Note: the PDK is modified. The flow below ran on ASAP7 with modified .lib files, in which the cells' delays, pin capacitances and power were randomly rescaled. The results are therefore not those of the original ASAP7. The other PDK files (.lef, .gds, wire RC) are unchanged.

<file path="src/rtl/uart_rx_buffer.sv">
// Byte FIFO behind uart_rx that serves the core one byte or one 32-bit word per read.
// Define UART_RX_WORD_BE_EN to pack word reads big-endian (earliest byte in dout[31:24]).
module uart_rx_buffer #(
  parameter  int DEPTH  = 16,
  localparam int ADDR_W = $clog2(DEPTH)
) (
  input  logic              clk,
  input  logic              rst,
  input  logic [7:0]        rdata,
  input  logic              rx_ready,
  input  logic              ferr,
  input  logic              rd_en,
  input  logic              rd_word,
  input  logic              clr_err,
  output logic [31:0]       dout,
  output logic              dout_valid,
  output logic [ADDR_W:0]   count,
  output logic              empty,
  output logic              full,
  output logic              word_avail,
  output logic              overflow,
  output logic              ferr_seen
);

  localparam logic [ADDR_W:0] L_DEPTH = (ADDR_W + 1)'(DEPTH);
  localparam logic [ADDR_W:0] L_WORD  = (ADDR_W + 1)'(4);
  localparam logic [ADDR_W:0] L_ONE   = (ADDR_W + 1)'(1);

  logic [7:0]        r_mem [DEPTH];
  logic [ADDR_W-1:0] r_wr_ptr;
  logic [ADDR_W-1:0] r_rd_ptr;
  logic [ADDR_W:0]   r_count;
  logic [31:0]       r_dout;
  logic              r_dout_valid;
  logic              r_overflow;
  logic              r_ferr_seen;

  logic              w_wr_accept;
  logic              w_ovf_set;
  logic              w_ferr_set;
  logic              w_rd_byte;
  logic              w_rd_word;
  logic [ADDR_W:0]   w_pop;
  logic [31:0]       w_dout_next;
  logic [31:0]       w_word;
  logic [7:0]        w_b [4];

  // All acceptance decisions look at the count held before this edge.
  assign w_wr_accept = rx_ready && !ferr && (r_count != L_DEPTH);
  assign w_ovf_set   = rx_ready && !ferr && (r_count == L_DEPTH);
  assign w_ferr_set  = rx_ready && ferr;
  assign w_rd_byte   = rd_en && !rd_word && (r_count != '0);
  assign w_rd_word   = rd_en && rd_word && (r_count >= L_WORD);

  for (genvar gi = 0; gi < 4; gi++) begin : g_word_bytes
    assign w_b[gi] = r_mem[r_rd_ptr + ADDR_W'(gi)];
  end

`ifdef UART_RX_WORD_BE_EN
  assign w_word = {w_b[0], w_b[1], w_b[2], w_b[3]};
`else
  assign w_word = {w_b[3], w_b[2], w_b[1], w_b[0]};
`endif

  always_comb begin
    // NOTE: every output of this block gets a default first; a path that skipped one would infer a latch.
    w_pop       = '0;
    w_dout_next = r_dout;
    if (w_rd_word) begin
      w_pop       = L_WORD;
      w_dout_next = w_word;
    end else if (w_rd_byte) begin
      w_pop       = L_ONE;
      w_dout_next = {24'h0, w_b[0]};
    end
  end

  // NOTE: storage carries no reset; pointers and count define which entries are meaningful.
  always_ff @(posedge clk) begin
    if (!rst && w_wr_accept) begin
      r_mem[r_wr_ptr] <= rdata;
    end
  end

  always_ff @(posedge clk) begin
    // NOTE: state uses non-blocking assignments so every update sees pre-edge values.
    if (rst) begin
      r_wr_ptr     <= '0;
      r_rd_ptr     <= '0;
      r_count      <= '0;
      r_dout       <= '0;
      r_dout_valid <= 1'b0;
      r_overflow   <= 1'b0;
      r_ferr_seen  <= 1'b0;
    end else begin
      if (w_wr_accept) begin
        r_wr_ptr <= r_wr_ptr + ADDR_W'(1);
      end
      r_rd_ptr     <= r_rd_ptr + w_pop[ADDR_W-1:0];
      r_count      <= r_count + {{ADDR_W{1'b0}}, w_wr_accept} - w_pop;
      r_dout       <= w_dout_next;
      r_dout_valid <= w_rd_byte || w_rd_word;
      // A new error in the clearing cycle keeps the flag set.
      r_overflow   <= w_ovf_set || (r_overflow && !clr_err);
      r_ferr_seen  <= w_ferr_set || (r_ferr_seen && !clr_err);
    end
  end

  assign dout       = r_dout;
  assign dout_valid = r_dout_valid;
  assign count      = r_count;
  assign empty      = (r_count == '0);
  assign full       = (r_count == L_DEPTH);
  assign word_avail = (r_count >= L_WORD);
  assign overflow   = r_overflow;
  assign ferr_seen  = r_ferr_seen;

endmodule

</file>
<file path="config.mk">
export PLATFORM = asap7
export DESIGN_NAME = uart_rx_buffer
export DESIGN_NICKNAME = d
export VERILOG_FILES = /design/src/rtl/uart_rx_buffer.sv
export SDC_FILE = /design/constraint.sdc
export NUM_CORES = 1
export LEC_CHECK = 0
export BUFFER_PORTS_ARGS = -buffer_cell BUFx4_ASAP7_75t_R
export CORE_MARGIN = 1
export CORE_UTILIZATION = 30
export CORNER = WC
export DETAILED_ROUTE_END_ITERATION = 8
export SYNTH_ARGS = -nofsm -noshare
export SYNTH_HDL_FRONTEND = slang
export SYNTH_SLANG_ARGS = --single-unit
export WC_NLDM_LIB_FILES = /design/modified/asap7sc7p5t_AO_RVT_SS_nldm_211120.lib /design/modified/asap7sc7p5t_INVBUF_RVT_SS_nldm_220122.lib /design/modified/asap7sc7p5t_OA_RVT_SS_nldm_211120.lib /design/modified/asap7sc7p5t_SIMPLE_RVT_SS_nldm_211120.lib /design/modified/asap7sc7p5t_SEQ_RVT_SS_nldm_220123.lib
</file>
<file path="constraint.sdc">
# times in ps, capacitances in fF
create_clock -name clk -period 670 [get_ports clk]
set_input_delay 134 -clock clk [delete_from_list [all_inputs] [get_ports clk]]
set_output_delay 134 -clock clk [all_outputs]
set_load 1 [all_outputs]
</file>
<file path="asap7_excerpts/config.mk">
# Excerpt of asap7/config.mk
# A value set with ?= is a default, which the design's own settings replace.
export DONT_USE_CELLS          = *x1p*_ASAP7* *xp*_ASAP7*
export DONT_USE_CELLS          += SDF* ICG*
export IO_PLACER_H             ?= M4
export IO_PLACER_V             ?= M5
export PLACE_DENSITY ?= 0.60
export MIN_ROUTING_LAYER       ?= M2
export MIN_CLK_ROUTING_LAYER   ?= M4
export MAX_ROUTING_LAYER       ?= M7
</file>
<file path="asap7_excerpts/tech.lef">
# Excerpt of asap7/lef/asap7_tech_1x_201209.lef
LAYER M2
  TYPE ROUTING ;
  DIRECTION HORIZONTAL ;
  WIDTH 0.018 ;
  PITCH 0.045 0.036 ;
END M2
LAYER M3
  TYPE ROUTING ;
  DIRECTION VERTICAL ;
  PITCH 0.036 ;
  WIDTH 0.018 ;
END M3
LAYER M4
  TYPE ROUTING ;
  DIRECTION HORIZONTAL ;
  PITCH 0.048 ;
  WIDTH 0.024 ;
END M4
LAYER M5
  TYPE ROUTING ;
  DIRECTION VERTICAL ;
  PITCH 0.048 ;
  WIDTH 0.024 ;
END M5
LAYER M6
  TYPE ROUTING ;
  DIRECTION HORIZONTAL ;
  PITCH 0.064 ;
  WIDTH 0.032 ;
END M6
LAYER M7
  TYPE ROUTING ;
  DIRECTION VERTICAL ;
  PITCH 0.064 ;
  WIDTH 0.032 ;
  TYPE ROUTING ;
  DIRECTION VERTICAL ;
END M7
# Excerpt of asap7/lef/asap7sc7p5t_28_R_1x_220121a.lef
SITE asap7sc7p5t
  CLASS CORE ;
  SIZE 0.054 BY 0.270 ;
END asap7sc7p5t
</file>
<file path="asap7_excerpts/setRC.tcl">
# Excerpt of asap7/setRC.tcl
# Resistance in kohm and capacitance in fF, per um of wire. Final timing uses extracted values instead.
set_layer_rc -layer M2 -resistance 4.62311E-02 -capacitance 1.84542E-01
set_layer_rc -layer M3 -resistance 3.63251E-02 -capacitance 1.53955E-01
set_layer_rc -layer M4 -resistance 2.03083E-02 -capacitance 1.89434E-01
set_layer_rc -layer M5 -resistance 1.93005E-02 -capacitance 1.71593E-01
set_layer_rc -layer M6 -resistance 1.18619E-02 -capacitance 1.76146E-01
set_layer_rc -layer M7 -resistance 1.25311E-02 -capacitance 1.47030E-01
set_wire_rc -signal -resistance 3.23151E-02 -capacitance 1.73323E-01
set_wire_rc -clock -resistance 5.13971E-02 -capacitance 1.44549E-01
</file>
<file path="asap7_excerpts/modified/cells.lib">
/* modified .lib: these are not the original PDK's values */
/* Excerpt of the modified library that the flow read. It holds, for a selection of cell families,
   the type with the most total area after synthesis of run 1. It also covers part of the worst
   setup path after synthesis of run 1. Some of that path's arcs have their delay table, with only
   the index points near the path's slews and loads. Where several tables fit an arc's edges, the
   slowest sets its delay; tables that set no delay on this path are left out. The other tables are
   samples, cut to their first index points. Units and nominal conditions, the same in each file,
   are given once. Everything else is left out. */
/* /design/modified/asap7sc7p5t_AO_RVT_SS_nldm_211120.lib (modified) */
library (asap7sc7p5t_AO_RVT_SS_nldm_211120) {
  delay_model : table_lookup;
  capacitive_load_unit (1,ff);
  leakage_power_unit : "1pW";
  time_unit : "1ps";
  voltage_unit : "1V";
  nom_voltage : 0.63;
  lu_table_template (delay_template_7x7_x1) {
    variable_1 : input_net_transition;
    variable_2 : total_output_net_capacitance;
  }
  cell (AO211x2_ASAP7_75t_R) {
    area : 0.23328;
    pin (Y) {
      direction : output;
      function : "(A1 * A2) + (B) + (C)";
      timing () {
        related_pin : "A2";
        timing_sense : positive_unate;
        timing_type : combinational;
        cell_rise (delay_template_7x7_x1) {
          index_1 ("10, 20, 40");
          index_2 ("2.88, 5.76, 11.52, 23.04");
          values ( \
            "34.6352, 42.663, 57.3257, 85.725", \
            "36.5847, 44.5901, 59.2654, 87.663", \
            "40.5512, 48.488, 63.2201, 91.6066" \
          );
        }
      }
    }
    pin (A1) {
      direction : input;
      capacitance : 1.11348;
      rise_capacitance : 1.10152;
      fall_capacitance : 1.11348;
    }
    pin (A2) {
      direction : input;
      capacitance : 1.04805;
      rise_capacitance : 1.0421;
      fall_capacitance : 1.04805;
    }
    pin (B) {
      direction : input;
      capacitance : 1.01376;
      rise_capacitance : 1.00256;
      fall_capacitance : 1.01376;
    }
    pin (C) {
      direction : input;
      capacitance : 1.0662;
      rise_capacitance : 1.0662;
      fall_capacitance : 1.06347;
    }
  }
  cell (AO21x1_ASAP7_75t_R) {
    area : 0.08748;
    leakage_power () {
      value : 989.253;
    }
    pin (Y) {
      direction : output;
      function : "(A1 * A2) + (B)";
    }
    pin (A1) {
      direction : input;
      capacitance : 0.679148;
      rise_capacitance : 0.679148;
      fall_capacitance : 0.669319;
    }
    pin (A2) {
      direction : input;
      capacitance : 0.697293;
      rise_capacitance : 0.696978;
      fall_capacitance : 0.697293;
    }
    pin (B) {
      direction : input;
      capacitance : 0.698466;
      rise_capacitance : 0.69345;
      fall_capacitance : 0.698466;
    }
  }
}
/* /design/modified/asap7sc7p5t_INVBUF_RVT_SS_nldm_220122.lib (modified) */
library (asap7sc7p5t_INVBUF_RVT_SS_nldm_211120) {
  lu_table_template (delay_template_7x7_x1) {
    variable_1 : input_net_transition;
    variable_2 : total_output_net_capacitance;
  }
  cell (BUFx2_ASAP7_75t_R) {
    area : 0.0729;
    leakage_power () {
      value : 1131.54;
    }
    pin (Y) {
      direction : output;
      function : "A";
      timing () {
        related_pin : "A";
        timing_sense : positive_unate;
        timing_type : combinational;
        cell_rise (delay_template_7x7_x1) {
          index_1 ("5, 10");
          index_2 ("1.44, 2.88");
          values ( \
            "17.085, 20.7934", \
            "18.4129, 22.1379" \
          );
        }
      }
    }
    pin (A) {
      direction : input;
      capacitance : 0.63819;
      rise_capacitance : 0.63819;
      fall_capacitance : 0.638033;
    }
  }
  cell (INVx1_ASAP7_75t_R) {
    area : 0.04374;
    leakage_power () {
      value : 275.792;
    }
    pin (Y) {
      direction : output;
      function : "!A";
      timing () {
        related_pin : "A";
        timing_sense : negative_unate;
        timing_type : combinational;
        cell_fall (delay_template_7x7_x1) {
          index_1 ("40, 80");
          index_2 ("1.44, 2.88, 5.76");
          values ( \
            "16.2381, 22.0277, 31.652", \
            "22.2559, 30.3792, 42.3274" \
          );
        }
      }
    }
    pin (A) {
      direction : input;
      capacitance : 0.729245;
      rise_capacitance : 0.729245;
      fall_capacitance : 0.728421;
    }
  }
}
/* /design/modified/asap7sc7p5t_OA_RVT_SS_nldm_211120.lib (modified) */
library (asap7sc7p5t_OA_RVT_SS_nldm_211120) {
  lu_table_template (delay_template_7x7_x1) {
    variable_1 : input_net_transition;
    variable_2 : total_output_net_capacitance;
  }
  power_lut_template (power_template_7x7_x1) {
    variable_1 : input_transition_time;
    variable_2 : total_output_net_capacitance;
  }
  cell (OA211x2_ASAP7_75t_R) {
    area : 0.11664;
    leakage_power () {
      value : 1750.88;
    }
    pin (Y) {
      direction : output;
      function : "(A1 * B * C) + (A2 * B * C)";
      timing () {
        related_pin : "A1";
        timing_sense : positive_unate;
        timing_type : combinational;
        cell_rise (delay_template_7x7_x1) {
          index_1 ("5, 10, 20");
          index_2 ("1.44, 2.88, 5.76");
          values ( \
            "26.1054, 30.6073, 38.1431", \
            "27.0628, 31.5536, 39.0986", \
            "29.1061, 33.61, 41.1418" \
          );
        }
      }
      internal_power () {
        related_pin : "C";
        when : "(!A1 * A2 * B)";
        rise_power (power_template_7x7_x1) {
          index_1 ("5, 10, 20");
          index_2 ("1.44, 2.88");
          values ( \
            "0.106711, 0.109507", \
            "0.106209, 0.109014", \
            "0.105326, 0.108353" \
          );
        }
      }
    }
    pin (A1) {
      direction : input;
      capacitance : 0.597324;
      rise_capacitance : 0.594071;
      fall_capacitance : 0.597324;
    }
    pin (A2) {
      direction : input;
      capacitance : 0.635452;
      rise_capacitance : 0.635452;
      fall_capacitance : 0.634858;
    }
    pin (B) {
      direction : input;
      capacitance : 0.481723;
      rise_capacitance : 0.481723;
      fall_capacitance : 0.475114;
    }
    pin (C) {
      direction : input;
      capacitance : 0.495206;
      rise_capacitance : 0.495206;
      fall_capacitance : 0.486115;
    }
  }
}
/* /design/modified/asap7sc7p5t_SIMPLE_RVT_SS_nldm_211120.lib (modified) */
library (asap7sc7p5t_SIMPLE_RVT_SS_nldm_211120) {
  lu_table_template (delay_template_7x7_x1) {
    variable_1 : input_net_transition;
    variable_2 : total_output_net_capacitance;
  }
  power_lut_template (power_template_7x7_x1) {
    variable_1 : input_transition_time;
    variable_2 : total_output_net_capacitance;
  }
  cell (AND2x2_ASAP7_75t_R) {
    area : 0.08748;
    leakage_power () {
      value : 903.384;
    }
    pin (Y) {
      direction : output;
      function : "(A * B)";
    }
    pin (A) {
      direction : input;
      capacitance : 0.469871;
      rise_capacitance : 0.469871;
      fall_capacitance : 0.459012;
    }
    pin (B) {
      direction : input;
      capacitance : 0.514907;
      rise_capacitance : 0.514382;
      fall_capacitance : 0.514907;
    }
  }
  cell (AND4x2_ASAP7_75t_R) {
    area : 0.11664;
    pin (Y) {
      direction : output;
      function : "(A * B * C * D)";
      timing () {
        related_pin : "B";
        timing_sense : positive_unate;
        timing_type : combinational;
        cell_rise (delay_template_7x7_x1) {
          index_1 ("80, 160, 320");
          index_2 ("1.44, 2.88, 5.76");
          values ( \
            "44.5885, 49.5225, 57.5271", \
            "54.3446, 59.4056, 67.5794", \
            "68.842, 74.3008, 82.7831" \
          );
        }
      }
    }
    pin (A) {
      direction : input;
      capacitance : 0.579514;
      rise_capacitance : 0.579084;
      fall_capacitance : 0.579514;
    }
    pin (B) {
      direction : input;
      capacitance : 0.535652;
      rise_capacitance : 0.535652;
      fall_capacitance : 0.525639;
    }
    pin (C) {
      direction : input;
      capacitance : 0.531842;
      rise_capacitance : 0.531842;
      fall_capacitance : 0.520877;
    }
    pin (D) {
      direction : input;
      capacitance : 0.550398;
      rise_capacitance : 0.550398;
      fall_capacitance : 0.538187;
    }
  }
  cell (FAx1_ASAP7_75t_R) {
    area : 0.20412;
    leakage_power () {
      value : 1753.18;
    }
    pin (CON) {
      direction : output;
      function : "(!A * !B) + (!A * !CI) + (!B * !CI)";
      timing () {
        related_pin : "CI";
        timing_sense : negative_unate;
        timing_type : combinational;
        when : "(!A * B)";
        cell_rise (delay_template_7x7_x1) {
          index_1 ("10, 20");
          index_2 ("1.44, 2.88");
          values ( \
            "36.8854, 54.5202", \
            "39.4598, 57.1832" \
          );
        }
      }
    }
    pin (SN) {
      direction : output;
      function : "(A * B * !CI) + (A * !B * CI) + (!A * B * CI) + (!A * !B * !CI)";
    }
    pin (A) {
      direction : input;
      capacitance : 1.59735;
      rise_capacitance : 1.59735;
      fall_capacitance : 1.59421;
    }
    pin (B) {
      direction : input;
      capacitance : 1.74778;
      rise_capacitance : 1.74681;
      fall_capacitance : 1.74778;
    }
    pin (CI) {
      direction : input;
      capacitance : 1.32629;
      rise_capacitance : 1.32192;
      fall_capacitance : 1.32629;
    }
  }
  cell (NAND2x1_ASAP7_75t_R) {
    area : 0.08748;
    leakage_power () {
      value : 591.542;
    }
    pin (Y) {
      direction : output;
      function : "(!A) + (!B)";
      timing () {
        related_pin : "A";
        timing_sense : negative_unate;
        timing_type : combinational;
        cell_rise (delay_template_7x7_x1) {
          index_1 ("5, 10, 20");
          index_2 ("0.72, 1.44");
          values ( \
            "14.7943, 19.4853", \
            "16.4193, 21.1507", \
            "19.9158, 24.6184" \
          );
        }
      }
      internal_power () {
        related_pin : "B";
        rise_power (power_template_7x7_x1) {
          index_1 ("5, 10, 20");
          index_2 ("0.72, 1.44, 2.88");
          values ( \
            "0.108384, 0.111774, 0.11424", \
            "0.103932, 0.108177, 0.111117", \
            "0.100476, 0.102766, 0.107052" \
          );
        }
      }
    }
    pin (A) {
      direction : input;
      capacitance : 1.11913;
      rise_capacitance : 1.11913;
      fall_capacitance : 1.07983;
    }
    pin (B) {
      direction : input;
      capacitance : 1.11858;
      rise_capacitance : 1.11847;
      fall_capacitance : 1.11858;
    }
  }
  cell (NOR2x1_ASAP7_75t_R) {
    area : 0.08748;
    leakage_power () {
      value : 987.347;
    }
    pin (Y) {
      direction : output;
      function : "(!A * !B)";
      timing () {
        related_pin : "A";
        timing_sense : negative_unate;
        timing_type : combinational;
        cell_rise (delay_template_7x7_x1) {
          index_1 ("5, 10");
          index_2 ("0.72, 1.44");
          values ( \
            "9.2035, 12.2726", \
            "10.2807, 13.3725" \
          );
        }
      }
    }
    pin (A) {
      direction : input;
      capacitance : 1.19406;
      rise_capacitance : 1.15963;
      fall_capacitance : 1.19406;
    }
    pin (B) {
      direction : input;
      capacitance : 1.21368;
      rise_capacitance : 1.21368;
      fall_capacitance : 1.21149;
    }
  }
  cell (OR2x2_ASAP7_75t_R) {
    area : 0.08748;
    pin (Y) {
      direction : output;
      function : "(A) + (B)";
      timing () {
        related_pin : "B";
        timing_sense : positive_unate;
        timing_type : combinational;
        cell_fall (delay_template_7x7_x1) {
          index_1 ("10, 20, 40");
          index_2 ("1.44, 2.88");
          values ( \
            "30.2162, 34.6027", \
            "32.5877, 36.9845", \
            "37.8304, 42.1924" \
          );
        }
      }
    }
    pin (A) {
      direction : input;
      capacitance : 0.449382;
      rise_capacitance : 0.441411;
      fall_capacitance : 0.449382;
    }
    pin (B) {
      direction : input;
      capacitance : 0.46248;
      rise_capacitance : 0.46248;
      fall_capacitance : 0.461524;
    }
  }
  cell (OR3x1_ASAP7_75t_R) {
    area : 0.08748;
    leakage_power () {
      value : 612.887;
    }
    pin (Y) {
      direction : output;
      function : "(A) + (B) + (C)";
    }
    pin (A) {
      direction : input;
      capacitance : 0.52172;
      rise_capacitance : 0.52172;
      fall_capacitance : 0.521017;
    }
    pin (B) {
      direction : input;
      capacitance : 0.485358;
      rise_capacitance : 0.479094;
      fall_capacitance : 0.485358;
    }
    pin (C) {
      direction : input;
      capacitance : 0.485853;
      rise_capacitance : 0.477365;
      fall_capacitance : 0.485853;
    }
  }
  cell (XNOR2x2_ASAP7_75t_R) {
    area : 0.16038;
    leakage_power () {
      value : 1869.58;
    }
    pin (Y) {
      direction : output;
      function : "(A * B) + (!A * !B)";
      timing () {
        related_pin : "B";
        timing_sense : negative_unate;
        timing_type : combinational;
        when : "!A";
        cell_fall (delay_template_7x7_x1) {
          index_1 ("20, 40, 80");
          index_2 ("1.44, 2.88");
          values ( \
            "31.3328, 34.4677", \
            "34.3646, 37.5047", \
            "38.6921, 41.814" \
          );
        }
      }
    }
    pin (A) {
      direction : input;
      capacitance : 1.13676;
      rise_capacitance : 1.13574;
      fall_capacitance : 1.13676;
    }
    pin (B) {
      direction : input;
      capacitance : 1.08208;
      rise_capacitance : 1.08208;
      fall_capacitance : 0.974796;
    }
  }
}
/* /design/modified/asap7sc7p5t_SEQ_RVT_SS_nldm_220123.lib (modified) */
library (asap7sc7p5t_SEQ_RVT_SS_nldm_220123) {
  lu_table_template (delay_template_7x7) {
    variable_1 : input_net_transition;
    variable_2 : total_output_net_capacitance;
  }
  power_lut_template (passive_power_template_7x1) {
    variable_1 : input_transition_time;
  }
  cell (DFFHQNx1_ASAP7_75t_R) {
    area : 0.2916;
    leakage_power () {
      value : 1605.6;
    }
    pin (QN) {
      direction : output;
      function : "IQN";
      timing () {
        related_pin : "CLK";
        timing_sense : non_unate;
        timing_type : rising_edge;
        cell_rise (delay_template_7x7) {
          index_1 ("5, 10");
          index_2 ("5.76, 11.52");
          values ( \
            "113.463, 152.602", \
            "115.321, 154.463" \
          );
        }
      }
    }
    pin (CLK) {
      direction : input;
      capacitance : 0.61636;
      rise_capacitance : 0.616262;
      fall_capacitance : 0.61636;
      internal_power () {
        when : "(!D * !QN)";
        fall_power (passive_power_template_7x1) {
          index_1 ("5, 10, 20");
          values ( \
            "0.324937, 0.323423, 0.320473" \
          );
        }
      }
    }
    pin (D) {
      direction : input;
      capacitance : 0.724122;
      rise_capacitance : 0.724122;
      fall_capacitance : 0.715747;
    }
    ff (IQN,IQNN) {
      clocked_on : "CLK";
      next_state : "!D";
    }
  }
}
</file>
(results with the modified .lib)
=== Cells and area after synthesis of run 1, for the excerpt's cell types ===
{| class="wikitable"
|+ Cells by type
! library cell !! number !! area (sq um)
|-
| DFFHQNx1 || 176 || 51.322
|-
| NAND2x1 || 289 || 25.282
|-
| OA211x2 || 150 || 17.496
|-
| AO21x1 || 97 || 8.486
|-
| INVx1 || 165 || 7.217
|-
| BUFx2 || 66 || 4.811
|-
| NOR2x1 || 48 || 4.199
|-
| OR3x1 || 47 || 4.112
|-
| AND2x2 || 39 || 3.412
|-
| XNOR2x2 || 11 || 1.764
|-
| OR2x2 || 10 || 0.875
|-
| FAx1 || 3 || 0.612
|-
| AO211x2 || 1 || 0.233
|-
| AND4x2 || 1 || 0.117
|-
| other types (25) || 352 || 39.570
|-
| all cells || 1455 || 169.507
|}

=== Cell delays on the worst setup path before layout of run 1 ===
No wires, ideal clock.

* Path kind: reg-to-reg
* Launch clock arrival: 0.0 ps

{| class="wikitable"
|+ Arc by arc
! library cell !! timing arc !! transitions !! input transition (ps) !! load (fF) !! arc delay (ps) !! output arrival (ps)
|-
| DFFHQNx1 || CLK to QN || rise to rise || 0.0 || 7.15 || 121.0 || 121.0
|-
| AND4x2 || B to Y || rise to rise || 119.4 || 2.86 || 54.3 || 175.4
|-
| AO211x2 || A2 to Y || rise to rise || 25.6 || 5.95 || 46.2 || 221.5
|-
| XNOR2x2 || B to Y || rise to fall || 39.0 || 1.44 || 34.2 || 255.7
|-
| OR2x2 || B to Y || fall to fall || 10.6 || 1.33 || 30.0 || 285.7
|-
| FAx1 || CI to CON || fall to rise || 15.0 || 1.67 || 41.0 || 326.7
|-
| INVx1 || A to Y || rise to fall || 77.8 || 2.77 || 29.3 || 356.0
|-
| FAx1 || B to CON || fall to rise || 31.5 || 1.14 || 42.0 || 398.0
|-
| XOR2x2 || B to Y || rise to fall || 74.4 || 0.97 || 29.0 || 427.1
|-
| XNOR2x2 || B to Y || fall to rise || 10.2 || 0.51 || 22.7 || 449.7
|-
| AND2x2 || B to Y || rise to rise || 7.7 || 0.72 || 17.2 || 466.9
|}

* Arrival time: 466.9 ps
* Required time: 642.0 ps
* Slack: 175.1 ps

(results with the modified .lib)
==> results.env, run 1 <==
FINAL_CELL_MIX='289 x NAND2x1_ASAP7_75t_R, 174 x DFFHQNx1_ASAP7_75t_R, 167 x OA21x2_ASAP7_75t_R'
NON_FILLER_INSTANCES=1614
FINAL_HOLD_VIOLS=0
CLKTRANSATPATHREGS_PS=18
CRITICAL_PATH.ENDPOINT_TYPE='flop'
CTS_SINKS=176
SYNTH_TOP_FLOP_CELL='DFFHQNx1_ASAP7_75t_R'
POST_SYNTHESIS_INSTANCE_AREA_UM2=170
FINALCRITICALPERIOD_PS=533
NUMBER_OF_REMAINING_DRC_ERRORS=0
POSTSYNTHAREAPERCELL_UM2=0.116
LAYOUT.CELLS.MOST_COMMON='NAND2x1_ASAP7_75t_R'
CELLLEAKAGEPOWER_nW=1440
PLACE.PORT_BUFFERS=57
FINALSETUPTNS_PS=0
CTS_BUFFERS=17
POST_DRT_VIA_CELL_RATIO=8.11
TOTALWIRELENGTH_UM=4450
PLACE_AREA_UM2=170
FMAXACHIEVABLE_MHz=1880
YOSYSWARNINGCOUNT=1
TYPE_OF_THE_WORST_SETUP_PATH='reg -> reg'
DIE-WIDTH_UM=25.8
IO_PINS=58
ANTENNA_VIOLATING_NETS_POST_ROUTE=0
VIOLATED_CHECKS='slew limit'
POST_ROUTE_CELLS_DRIVE_ABOVE_1_SHARE_PCT=35.3
WORSTHOLDPATHTYPE='in -> reg'
SYNTH_AREA_LEADERS='DFFHQNx1_ASAP7_75t_R 30%, NAND2x1_ASAP7_75t_R 15%, OA211x2_ASAP7_75t_R 10%'
CATEGORY_OF_THE_WORST_SETUP_PATH_LAUNCH_POINT='flop'
DPL.CELL_COUNT=1582
SEQUENTIAL_CELL_AREA_FRACTION_IN_THE_YOSYS_REPORT_PCT=30.3
GRT_MAX_DEGREE=126
SYN_INST=1455
CTS.HTREE.LEVELS=4
WORST_EP_ARRIVAL_TIME_PS=605
SYNTH_ASYNC_SR_FLOP_SHARE_PCT=0
CTS.HOLD.BUFFERS_ADDED=0
DIE_AREA_UM2=664
SETUP_REPAIR_AFTER_GLOBAL_ROUTING_MISSED_ITS_MARGIN='false'
SLEW_HEADROOM_PCT=-31.6
SETUP.REG_TO_REG.WORST_SLACK_PS=137
RUN_STATUS='complete, but fails checks'
SYNTH_SEQ_CELLS=176
POWER_PER_CELL_AREA_nW_PER_UM2=5320
TIMING.CRITICAL_PATH.FANOUT_MAX=8
FINAL_NETS=1445
GLOBALROUTE.TOTALOVERFLOW=0
CRITICAL_PATH_REQUIRED_PS=742
CTS_RESIZED=0
SETUP_SKEW_AFTER_LAYOUT_PS=9.62
MAXCAPVIOLCOUNT=0
MAX_SLEW.WORST_PIN.SLEW_PS=421
TIMING.FINAL.CRIT_SHARE_PCT=79.5
CTS_TREE='built'
CTS_POST_SETUP_BUFFERS_INSERTED=0
FIRST_ITERATION_DETAILED_ROUTING_DRC_COUNT=449
GRT_PASS1_WL_UM=6420
DRT-WIRELENGTH-PER-CELL_UM=2.76
FINAL_MAX_SLEW_VIOL_COUNT=94
NUM_ROWS=87
DOMINANT_CELL_TYPE_BY_AREA_AFTER_SYNTHESIS='DFFHQNx1_ASAP7_75t_R'
POST-ROUTE-CELL-AREA_UM2=177
MAX-CLOCK-PATH-BUFFERS=2
FLOORPLAN.INITIALDENSITY_PCT=30.4
LAYOUT-AREA-OVERHEAD-VS-SYNTH_PCT=4.60
CLK_LATENCY_PS=89
CTSROOTBUFFERMASTER='BUFx8_ASAP7_75t_R'
VDD.IR_DROP.WORST_mV=2.37
GP_CONGESTION=0.578
SYNTH.LIB_CELLS_USED.DISTINCT=39
GRT_PASS1_VIAS=10900
GROUTE.USAGE.OVERALL_PCT=7.86
FINISH_STAGE_SETUP_VIOLS=0
COUNT_OF_ANTENNA_DIODES_IN_THE_LAYOUT=0
DESIGN.CORE.AREA_UM2=557
DRT_FIRST_PASS_ITERS=6
REPORT.POWER.TOTAL_mW=0.944
DETAILROUTE.VIA_COUNT=13100
YOSYSTOPAREACELLSHARE_PCT=30.3
POST_DP_HPWL_UM=2960
SYNTH_NETS=1473
DIE_H_UM=25.8
-- path summary, 6_finish.rpt --
kind,startpoint,endpoint,cells after the start
setup / recovery,count[1],count[3],10
hold / removal,rst,r_rd_ptr[2],2
hold reg to reg,dout[6],dout[6],2
setup reg to reg,count[1],count[3],10
-- registers in the layout, indices dropped and copies added (netlist names) --
name,flops
r_mem,128
dout,32
count,5
r_rd_ptr,4
r_wr_ptr,4
dout_valid,1
ferr_seen,1
overflow,1
-- metrics by stage --
step           hold slack, ps  utilization, %  setup slack, ps
2_1_floorplan            88.4               -              175
3_3_place_gp             87.0            30.6              140
3_5_place_dp             87.6            30.6              133
4_1_cts                  55.4            31.8              137
5_1_grt                  57.2            31.8              125
6_report                 60.5            31.8              137
-- per-layer routing --
layer	up-vias	wire length, µm	track usage (%)	part of all wire (%)
M1	4918	-	-	-
M2	7299	1870	19.7	42
M3	791	1960	14.0	44
M4	75	508	3.04	11
M5	4	113	1.80	2.5
M6	0	2	0	0.045
M7	-	0	0	0
-- layout make-up --
class	count	area (µm²)
fillers	2588	380
repair buffers	78	7.73
inverters	168	7.46
clock inverters	13	1.43
clock buffers	19	5.45
well taps	174	5.07
flip-flops and latches	176	51.4
multi-input cells	986	98.8
-- report_power, final --
part           internal [mW]  switching [mW]  leakage, nW
registers              0.220          0.0354          283
clock network          0.124           0.139         78.9
logic                  0.195           0.229         1080
-- cell families (layout without fill, tap and decap cells) --
group | count (synthesis) | count (layout) | share of synthesized area [%]
fa+ha+maj | 3 | 3 | 0.361
compound gates | 487 | 487 | 31.1
xor+xnor | 13 | 13 | 1.23
flops | 176 | 176 | 30.3
buf+inv | 293 | 278 | 11.4
simple gates | 483 | 483 | 25.5
-- synth_stat cells, types with 2 or more instances --
cell type,number
BUFx4f_ASAP7_75t_R,2
INVx1_ASAP7_75t_R,165
XOR2x2_ASAP7_75t_R,2
BUFx12f_ASAP7_75t_R,7
AO21x1_ASAP7_75t_R,97
DFFHQNx1_ASAP7_75t_R,176
OR4x1_ASAP7_75t_R,15
OR3x1_ASAP7_75t_R,47
FAx1_ASAP7_75t_R,3
OA21x2_ASAP7_75t_R,167
NAND2x1_ASAP7_75t_R,289
BUFx6f_ASAP7_75t_R,12
OR5x1_ASAP7_75t_R,12
INVx2_ASAP7_75t_R,2
AND2x2_ASAP7_75t_R,39
AO222x2_ASAP7_75t_R,7
OA211x2_ASAP7_75t_R,150
BUFx2_ASAP7_75t_R,66
AO221x1_ASAP7_75t_R,17
XNOR2x2_ASAP7_75t_R,11
AOI21x1_ASAP7_75t_R,10
OR2x2_ASAP7_75t_R,10
NOR2x1_ASAP7_75t_R,48
AND3x1_ASAP7_75t_R,16
BUFx3_ASAP7_75t_R,38
AO32x1_ASAP7_75t_R,25
AO22x1_ASAP7_75t_R,5
OAI22x1_ASAP7_75t_R,6
-- critical path, stage by stage (launching register included) --
cell and delay [ps]:
DFFHQNx1_ASAP7_75t_R 133, AND5x2_ASAP7_75t_R 52, OR3x1_ASAP7_75t_R 63, XNOR2x2_ASAP7_75t_R 43, OR2x2_ASAP7_75t_R 30, FAx1_ASAP7_75t_R 46
INVx1_ASAP7_75t_R 32, FAx1_ASAP7_75t_R 44, XOR2x2_ASAP7_75t_R 29, XNOR2x2_ASAP7_75t_R 23, AND2x2_ASAP7_75t_R 17
No activity file was read; power rests on OpenSTA's default activity.
==> inputs of run 2 (changes only) <==
--- a/config.mk
+++ b/config.mk
@@ -5,6 +5,7 @@
 export SDC_FILE = /design/constraint.sdc
 export NUM_CORES = 1
 export LEC_CHECK = 0
+export ABC_AREA = 1
 export BUFFER_PORTS_ARGS = -buffer_cell BUFx4_ASAP7_75t_R
 export CORE_MARGIN = 1
 export CORE_UTILIZATION = 30
==> constraint.sdc (replaced) <==
# times in ps, capacitances in fF
create_clock -name clk -period 519 [get_ports clk]
set_input_delay 103.8 -clock clk [delete_from_list [all_inputs] [get_ports clk]]
set_output_delay 103.8 -clock clk [all_outputs]
set_load 1 [all_outputs]
(results with the modified .lib)
==> run 2 against run 1 <==
Against the previous run:
- count of clock-buffer cells in the layout grew 1
- hold slack lost 14 ps
- the run ends with slew limit, setup timing unresolved
- die area rose by 8.8%
- synthesized cell count is 15% higher
- register-to-register slack worse by 140 ps
- maximum frequency is 2.6% higher
- global-route usage down 0.095 points
- worst setup slack worse by 140 ps
- critical path type unchanged
- highest routed layer is now M5
==> results.env, run 2 <==
DIE_H_UM=26.9  # +4.3%
TOTAL_INTERNAL_POWER_mW=0.677  # +26%
SYNTH.LIB_CELLS_USED.DISTINCT=36  # -7.7%
UTILIZATION_PCT=32.1  # +0.27 points
GRT_PASS1_WL_UM=6950  # +8.2%
CLKTRANSATPATHREGS_PS=17  # about the same
POST_DRT_VIA_CELL_RATIO=7.41  # -8.6%
LOGIC_GATE_SHARE_OF_TOTAL_POWER_PCT=47.9  # +2.9 points
SYNTH-COMPOUND-AREA-SHARE_PCT=26.3  # -4.9 points
POWER.SWITCHING_mW=0.584  # +45%
LAYOUT-AREA-OVERHEAD-VS-SYNTH_PCT=5.54
WORSTHOLDPATHTYPE='in -> reg'
POWER_PER_CELL_AREA_nW_PER_UM2=6450  # +21%
IO_PINS=58  # unchanged
POST_DP_HPWL_UM=3300  # +12%
TOTALWIRELENGTH_UM=4640  # +4.3%
SETUP_REPAIR_AFTER_GLOBAL_ROUTING_MISSED_ITS_MARGIN='false'
DIE-WIDTH_UM=26.9  # +4.3%
GRT_M4_USE_PCT=1.99  # -1.1 points
GROUTE.USAGE.OVERALL_PCT=7.77  # -0.095 points
CELLLEAKAGEPOWER_nW=1480  # +2.3%
SETUP.REG_TO_REG.WORST_SLACK_PS=-0.1  # -137 ps
FLIP_FLOP_COUNT_OF_THE_LARGEST_REGISTER_AFTER_LAYOUT=128  # unchanged
CTS.HOLD.BUFFERS_ADDED=0  # unchanged
TOP_REGISTER='r_mem'
SYNTH_NETS=1691  # +15%
NUMBER_OF_REMAINING_DRC_ERRORS=0  # unchanged
CATEGORY_OF_THE_WORST_SETUP_PATH_LAUNCH_POINT='flop'
AREA_OF_THE_MULTI_INPUT_GATES_UM2=113  # +14%
SYNTH_TOP_FLOP_CELL='DFFHQNx1_ASAP7_75t_R'
VIOLATED_CHECKS='slew limit, setup timing'
GP_CONGESTION=0.573  # -0.86%
FINAL_CELL_MIX='281 x NOR2x1_ASAP7_75t_R, 211 x INVx1_ASAP7_75t_R, 174 x DFFHQNx1_ASAP7_75t_R'
DOMINANT_CELL_TYPE_BY_AREA_AFTER_SYNTHESIS='DFFHQNx1_ASAP7_75t_R'
DETAILROUTE.VIA_COUNT=13700  # +4.8%
FINAL_HOLD_VIOLS=0  # unchanged
VDD.IR_DROP.WORST_mV=2.56  # +8.0%
FINAL_MAX_SLEW_VIOL_COUNT=78  # -17%
WORST_EP_ARRIVAL_TIME_PS=584  # -21 ps
POSTSYNTHAREAPERCELL_UM2=0.111  # -4.7%
CRITICAL_PATH.ENDPOINT_TYPE='flop'
NETLIST_TOP_CELLS_COUNT='281 x NOR2x1_ASAP7_75t_R, 211 x INVx1_ASAP7_75t_R, 176 x DFFHQNx1_ASAP7_75t_R'
FMAXACHIEVABLE_MHz=1930  # +2.6%
CTS_TREE='built'
POWER_SWITCHING_SHARE_PCT=46.3  # +3.6 points
TIMING.CRITICAL_PATH.FANOUT_MAX=114  # +106
DRT-WIRELENGTH-PER-CELL_UM=2.51  # -9.0%
CTSROOTBUFFERMASTER='BUFx8_ASAP7_75t_R'
COUNT_OF_ANTENNA_DIODES_IN_THE_LAYOUT=0  # unchanged
SETUP_SKEW_AFTER_LAYOUT_PS=9.45  # -0.167 ps
SYNTH_SEQ_CELLS=176  # unchanged
DRT_FIRST_PASS_ITERS=4  # -2
FINALSETUPTNS_PS=-0.108  # -0.108 ps
WHS_PATH_DEPTH=2  # unchanged
CTS_POST_SETUP_BUFFERS_INSERTED=0  # unchanged
POST_ROUTE_CELLS_DRIVE_ABOVE_1_SHARE_PCT=16.8  # -18 points
FINISH_STAGE_SETUP_VIOLS=1  # +1
CTS_BUFFERS=17  # unchanged
HOLD_END='r_mem[8][7]'
PLACE_AREA_UM2=189  # +11%
DESIGN.CORE.AREA_UM2=610  # +9.6%
YOSYSWARNINGCOUNT=1  # unchanged
FLOORPLAN.INITIALDENSITY_PCT=30.4  # about the same
ADDER_AND_MAJORITY_CELL_FRACTION_OF_THE_SYNTHESIZED_AREA_PCT=0.330  # -0.031 points
GRT_PASS1_VIAS=11900  # +9.1%
MAXCAPVIOLCOUNT=0  # unchanged
RUN_STATUS='complete, but fails checks'
MAX-CLOCK-PATH-BUFFERS=2  # unchanged
SYN_INST=1673  # +15%
LAYOUT.CELLS.MOST_COMMON='NOR2x1_ASAP7_75t_R'
MOST_FREQUENT_CELL_AFTER_SYNTHESIS='NOR2x1_ASAP7_75t_R'
GRT_MAX_DEGREE=115  # -8.7%
GR_M2_DEMAND_RESOURCE_PCT=18.3  # -1.4 points
CTS.HTREE.LEVELS=4  # unchanged
PWR-SHARE-CLK_PCT=27.1  # -0.8 points
REG2REGPATHDEPTH=7  # -3
DIE_AREA_UM2=722  # +8.8%
SYNTH_COMB_AREA_LEADER='simple AND/OR/NAND/NOR gates'
FINALCRITICALPERIOD_PS=519  # -13.6 ps
FINAL_NETS=1673  # +16%
SYNTH_SIMPLE_GATE_AREA_SHARE_PCT=33.4  # +7.8 points
CRITICAL_PATH_REQUIRED_PS=584  # -158 ps
ANTENNA_VIOLATING_NETS_POST_ROUTE=0  # unchanged
GLOBAL_ROUTE.USAGE.M3_PCT=15.6  # +1.6 points
PLACE.PORT_BUFFERS=57  # unchanged
FF_LATCH_AREA_UM2=51.4  # about the same
MAX_SLEW.WORST_PIN.SLEW_PS=367  # -53.8 ps
SEQUENTIAL_CELL_AREA_FRACTION_IN_THE_YOSYS_REPORT_PCT=27.6  # -2.6 points
SYNTH_AREA_LEADERS='DFFHQNx1_ASAP7_75t_R 28%, NOR2x1_ASAP7_75t_R 13%, AOI21x1_ASAP7_75t_R 8.0%'
POST-ROUTE-CELL-AREA_UM2=196  # +11%
WORST_HOLD_STARTPOINT='rdata[7]'
WORST_SLACK_PS=-0.108  # -137 ps
SYNTHXORXNORAREAFRAC_PCT=0.864  # -0.37 points
NUM_ROWS=91  # +4.6%
CTS_RESIZED=0  # unchanged
FILLERS=2842  # +9.8%
SYNTH_ASYNC_SR_FLOP_SHARE_PCT=0  # unchanged
POWER.SHARE.SEQUENTIAL_PCT=25.0  # -2.1 points
WORST_R2R_ENDPOINT='dout[7]'
TIMING.FINAL.CRIT_SHARE_PCT=100  # +21 points
TIMING.RR.START='r_rd_ptr[0]'
TYPE_OF_THE_WORST_SETUP_PATH='reg -> reg'
YOSYSTOPAREACELLSHARE_PCT=27.6  # -2.6 points
FIRST_ITERATION_DETAILED_ROUTING_DRC_COUNT=252  # -44%
GRT_MOST_USED_LAYER='M2'
SLEW_HEADROOM_PCT=-14.8  # +17 points
CTS_SINKS=176  # unchanged
POST_SYNTHESIS_INSTANCE_AREA_UM2=186  # +9.5%
CLK_LATENCY_PS=90  # about the same
GLOBALROUTE.TOTALOVERFLOW=0  # unchanged
-- run 2: per-stage QoR --
stage               setup WS [ps]  hold slack, ps  cells  power, mW
floorplan                    92.8            79.4   1673      0.845
detailed placement           74.5            83.7   1818      0.924
finish                     -0.108            46.6   1850       1.26
global route                 24.1            41.8   1850       1.31
global placement             73.1            83.6   1818      0.921
CTS                          69.8            40.3   1850       1.27
-- run 2: area by class of cell --
cell class,count,share of cell area (%)
clock inverter,12,0.684
sequential,176,26.2
multi-input combinational,1148,57.6
timing repair buffer,92,4.90
tap,182,2.71
inverter,220,5.01
clock buffer,20,2.86
-- run 2: critical path, cell delays in order, from the launching register on --
cell                  delay, ps
DFFHQNx3_ASAP7_75t_R        160
BUFx24_ASAP7_75t_R           52
AND2x2_ASAP7_75t_R           57
AO21x1_ASAP7_75t_R           31
OA21x2_ASAP7_75t_R           25
AND3x1_ASAP7_75t_R           18
NOR2x1_ASAP7_75t_R           19
AO21x1_ASAP7_75t_R           24
-- run 2: power groups by stage --
stage | sequential, mW | combinational (mW) | clock [mW]
floorplan | 0.314 | 0.531 | 0
global placement | 0.322 | 0.599 | 0
detailed placement | 0.322 | 0.603 | 0
CTS | 0.317 | 0.604 | 0.346
global route | 0.319 | 0.632 | 0.356
finish | 0.316 | 0.605 | 0.342
-- run 2: cell families (layout without fill, tap and decap cells) --
group	Yosys count	after routing
simple gates	695	695
fa+ha+maj	3	3
flops	176	176
xor+xnor	10	10
buf+inv	349	344
compound gates	440	440
-- run 2: worst max-delay path by stage --
stage	from	slack (ps)	cells past startpoint	to
2_1_floorplan	count[3]	93	10	count[3]
5_1_grt	r_rd_ptr[0]	24	7	dout[7]
4_1_cts	count[2]	70	4	empty
3_5_place_dp	rd_word	74	11	count[2]
3_3_place_gp	rd_word	73	11	count[2]
6_report	r_rd_ptr[0]	-0.1	7	dout[7]
-- run 2: layer usage --
layer	share of wire, %	routed length [µm]
M2	41	1880
M3	49	2260
M4	8.6	400
M5	2.2	103
M6	0	0
M7	0	0
==> inputs of run 3 (changes only) <==
==> constraint.sdc (replaced) <==
# times in ps, capacitances in fF
create_clock -name clk -period 484 [get_ports clk]
set_input_delay 96.8 -clock clk [delete_from_list [all_inputs] [get_ports clk]]
set_output_delay 96.8 -clock clk [all_outputs]
set_load 1 [all_outputs]
(results with the modified .lib)
==> run 3 against run 2 <==
Against the previous run:
- the flow now finishes without violations
- combinational power grew 9.1%
- die area is the same
- utilization grew 0.39 points
- maximum frequency grew 11%
- clock skew shrank 0.70 ps
- cell area grew 1.2%
- power grew 8.6%
- wire length shrank 0.84%
- register-to-register slack gained 18 ps
- count of clock-buffer cells in the layout shrank 3
==> results.env, run 3 (synthesis gave the netlist of run 2 again) <==
GRT_PASS1_VIAS=12100  # +1.7%
MAX_SLEW.WORST_PIN.SLEW_PS=245  # -122 ps
ANTENNA_VIOLATING_NETS_POST_ROUTE=0  # unchanged
TIMING.CRITICAL_PATH.FANOUT_MAX=88  # -23%
GRT_MAX_DEGREE=108  # -6.1%
GLOBALROUTE.TOTALOVERFLOW=0  # unchanged
IO_PINS=58  # unchanged
CRIT_BUF_INV=1  # unchanged
FMAXACHIEVABLE_MHz=2150  # +11%
FINISH_STAGE_SETUP_VIOLS=0  # -1
WORST_EP_ARRIVAL_TIME_PS=528  # -56 ps
GROUTE.USAGE.OVERALL_PCT=7.71  # -0.055 points
LAYOUT-AREA-OVERHEAD-VS-SYNTH_PCT=6.83
CELLLEAKAGEPOWER_nW=1500  # +1.8%
DRT-WIRELENGTH-PER-CELL_UM=2.47  # -1.5%
LAYOUT.CELLS.MOST_COMMON='NOR2x1_ASAP7_75t_R'
NUMBER_OF_REMAINING_DRC_ERRORS=0  # unchanged
TOP_REGISTER='r_mem'
CTS_BUFFERS=17  # unchanged
FLIP_FLOP_COUNT_OF_THE_LARGEST_REGISTER_AFTER_LAYOUT=128  # unchanged
FINALSETUPTNS_PS=0  # +0.108 ps
FINALCRITICALPERIOD_PS=466  # -53.3 ps
CLK_LATENCY_PS=90  # about the same
CLKTRANSATPATHREGS_PS=20  # +4 ps
FINAL_NETS=1685  # +0.72%
AREA_OF_THE_MULTI_INPUT_GATES_UM2=113  # unchanged
TIMING.FINAL.CRIT_SHARE_PCT=96.2  # -3.8 points
FINAL_HOLD_VIOLS=0  # unchanged
CRITICAL_PATH_REQUIRED_PS=546  # -38 ps
CRITICAL_PATH.ENDPOINT_TYPE='flop'
COUNT_OF_ANTENNA_DIODES_IN_THE_LAYOUT=0  # unchanged
CTS.HOLD.BUFFERS_ADDED=0  # unchanged
CRIT_PATH_MAX_INCR_DELAY_PS=153  # -6 ps
CTS_SINKS=176  # unchanged
CRITICAL-PATH-SLOWEST-CELL='DFFHQNx3_ASAP7_75t_R'
DESIGN.CORE.AREA_UM2=610  # unchanged
RUN_STATUS='finished clean'
POST_DP_HPWL_UM=3340  # +1.1%
TOTALWIRELENGTH_UM=4610  # -0.84%
DRT_FIRST_PASS_ITERS=4  # unchanged
POWER_PER_CELL_AREA_nW_PER_UM2=6920  # +7.3%
GRT_PASS1_WL_UM=6920  # -0.42%
CRIT_PATH_FREQUENT_CELL='NOR2x1_ASAP7_75t_R'
FINAL_MAX_SLEW_VIOL_COUNT=0  # -100%
FILLERS=2850  # +0.28%
DIE_AREA_UM2=722  # unchanged
PATH_CELLS='BUFx24 -> NAND2x1 -> OA21x2 -> AOI211x1 -> NOR2x1 -> NOR2x1 -> OAI21x1'
CELL_TYPE_GROUP_WITH_THE_LARGEST_TOTAL_DELAY_ON_THE_CRITICAL_PATH='flip-flops'
SETUP_SKEW_AFTER_LAYOUT_PS=8.75  # -0.699 ps
CTSROOTBUFFERMASTER='BUFx8_ASAP7_75t_R'
CTS_RESIZED=0  # unchanged
SETUP_REPAIR_AFTER_GLOBAL_ROUTING_MISSED_ITS_MARGIN='false'
POST_DRT_VIA_CELL_RATIO=7.34  # -0.96%
FIRST_ITERATION_DETAILED_ROUTING_DRC_COUNT=200  # -21%
CTS_POST_SETUP_BUFFERS_INSERTED=0  # unchanged
MAX-CLOCK-PATH-BUFFERS=2  # unchanged
TYPE_OF_THE_WORST_SETUP_PATH='reg -> reg'
DIE_H_UM=26.9  # unchanged
CTS_TREE='built'
PLACE.PORT_BUFFERS=57  # unchanged
POST_ROUTE_CELLS_DRIVE_ABOVE_1_SHARE_PCT=17.4  # +0.59 points
MAXCAPVIOLCOUNT=0  # unchanged
FLOORPLAN.INITIALDENSITY_PCT=30.4  # unchanged
CTS.HTREE.LEVELS=4  # unchanged
NUM_ROWS=91  # unchanged
VDD.IR_DROP.WORST_mV=2.78  # +8.7%
CATEGORY_OF_THE_WORST_SETUP_PATH_LAUNCH_POINT='flop'
SLEW_HEADROOM_PCT=23.3  # +38 points
WORSTHOLDPATHTYPE='in -> reg'
FF_LATCH_AREA_UM2=51.4  # unchanged
DIE-WIDTH_UM=26.9  # unchanged
GP_CONGESTION=0.565  # -1.5%
FINAL_CELL_MIX='281 x NOR2x1_ASAP7_75t_R, 211 x INVx1_ASAP7_75t_R, 174 x DFFHQNx1_ASAP7_75t_R'
UTILIZATION_PCT=32.5  # +0.39 points
DETAILROUTE.VIA_COUNT=13700  # -0.31%
==> run 3: cell count changes in the layout (fill, tap and decap cells not counted) <==
cell and delta:
BUFx6f_ASAP7_75t_R +5, BUFx10_ASAP7_75t_R -2, BUFx2_ASAP7_75t_R +4, INVx4_ASAP7_75t_R +1
CKINVDCx6p67_ASAP7_75t_R +2, BUFx5_ASAP7_75t_R +3, BUFx4f_ASAP7_75t_R -2, CKINVDCx5p33_ASAP7_75t_R +2
BUFx24_ASAP7_75t_R +1, INVx5_ASAP7_75t_R -2
==> run 3: path summary, 6_finish.rpt <==
check              start      endpoint  slack (ps)  cells after the start
min             rdata[6]  r_mem[11][6]          40                      2
min reg2reg  r_mem[7][2]   r_mem[7][2]          83                      1
max reg2reg  r_rd_ptr[0]       dout[9]          18                      7
max          r_rd_ptr[0]       dout[9]          18                      7
==> run 3: where the power goes <==
group	leakage (nW)	internal [mW]	switching [mW]	total, mW
clock network	79.7	0.174	0.202	0.376
logic	1170	0.255	0.404	0.660
registers	249	0.302	0.0346	0.337
==> run 3: metrics by stage <==
step	hold slack (ps)	worst slack, ps	cells	total power, mW	cell area (µm²)
detailed placement	83.3	48.1	1830	1.00	190
finish	39.6	18.2	1862	1.37	198
floorplan	79.4	57.8	1673	0.906	186
global route	34.8	18.8	1862	1.42	198
global placement	82.3	46.4	1830	0.998	190
CTS	32.6	58.0	1862	1.38	198
==> run 3: cell type report <==
| type | count | area share, % |
|---|---|---|
| Clock buffer | 17 | 2.68 |
| Tap cell | 182 | 2.68 |
| Clock inverter | 15 | 1.29 |
| Multi-Input combinational cell | 1148 | 56.9 |
| Timing Repair Buffer | 104 | 5.58 |
| Inverter | 220 | 4.95 |
| Sequential cell | 176 | 25.9 |
==> run 3: routing by layer <==
layer	vias to the layer above	global-route usage, %	routed length (µm)
M6	0	0	0
M5	0	2.16	134
M4	77	1.97	389
M3	646	15.4	2240
M7	-	0	0
M1	5382	-	-
M2	7563	17.9	1840
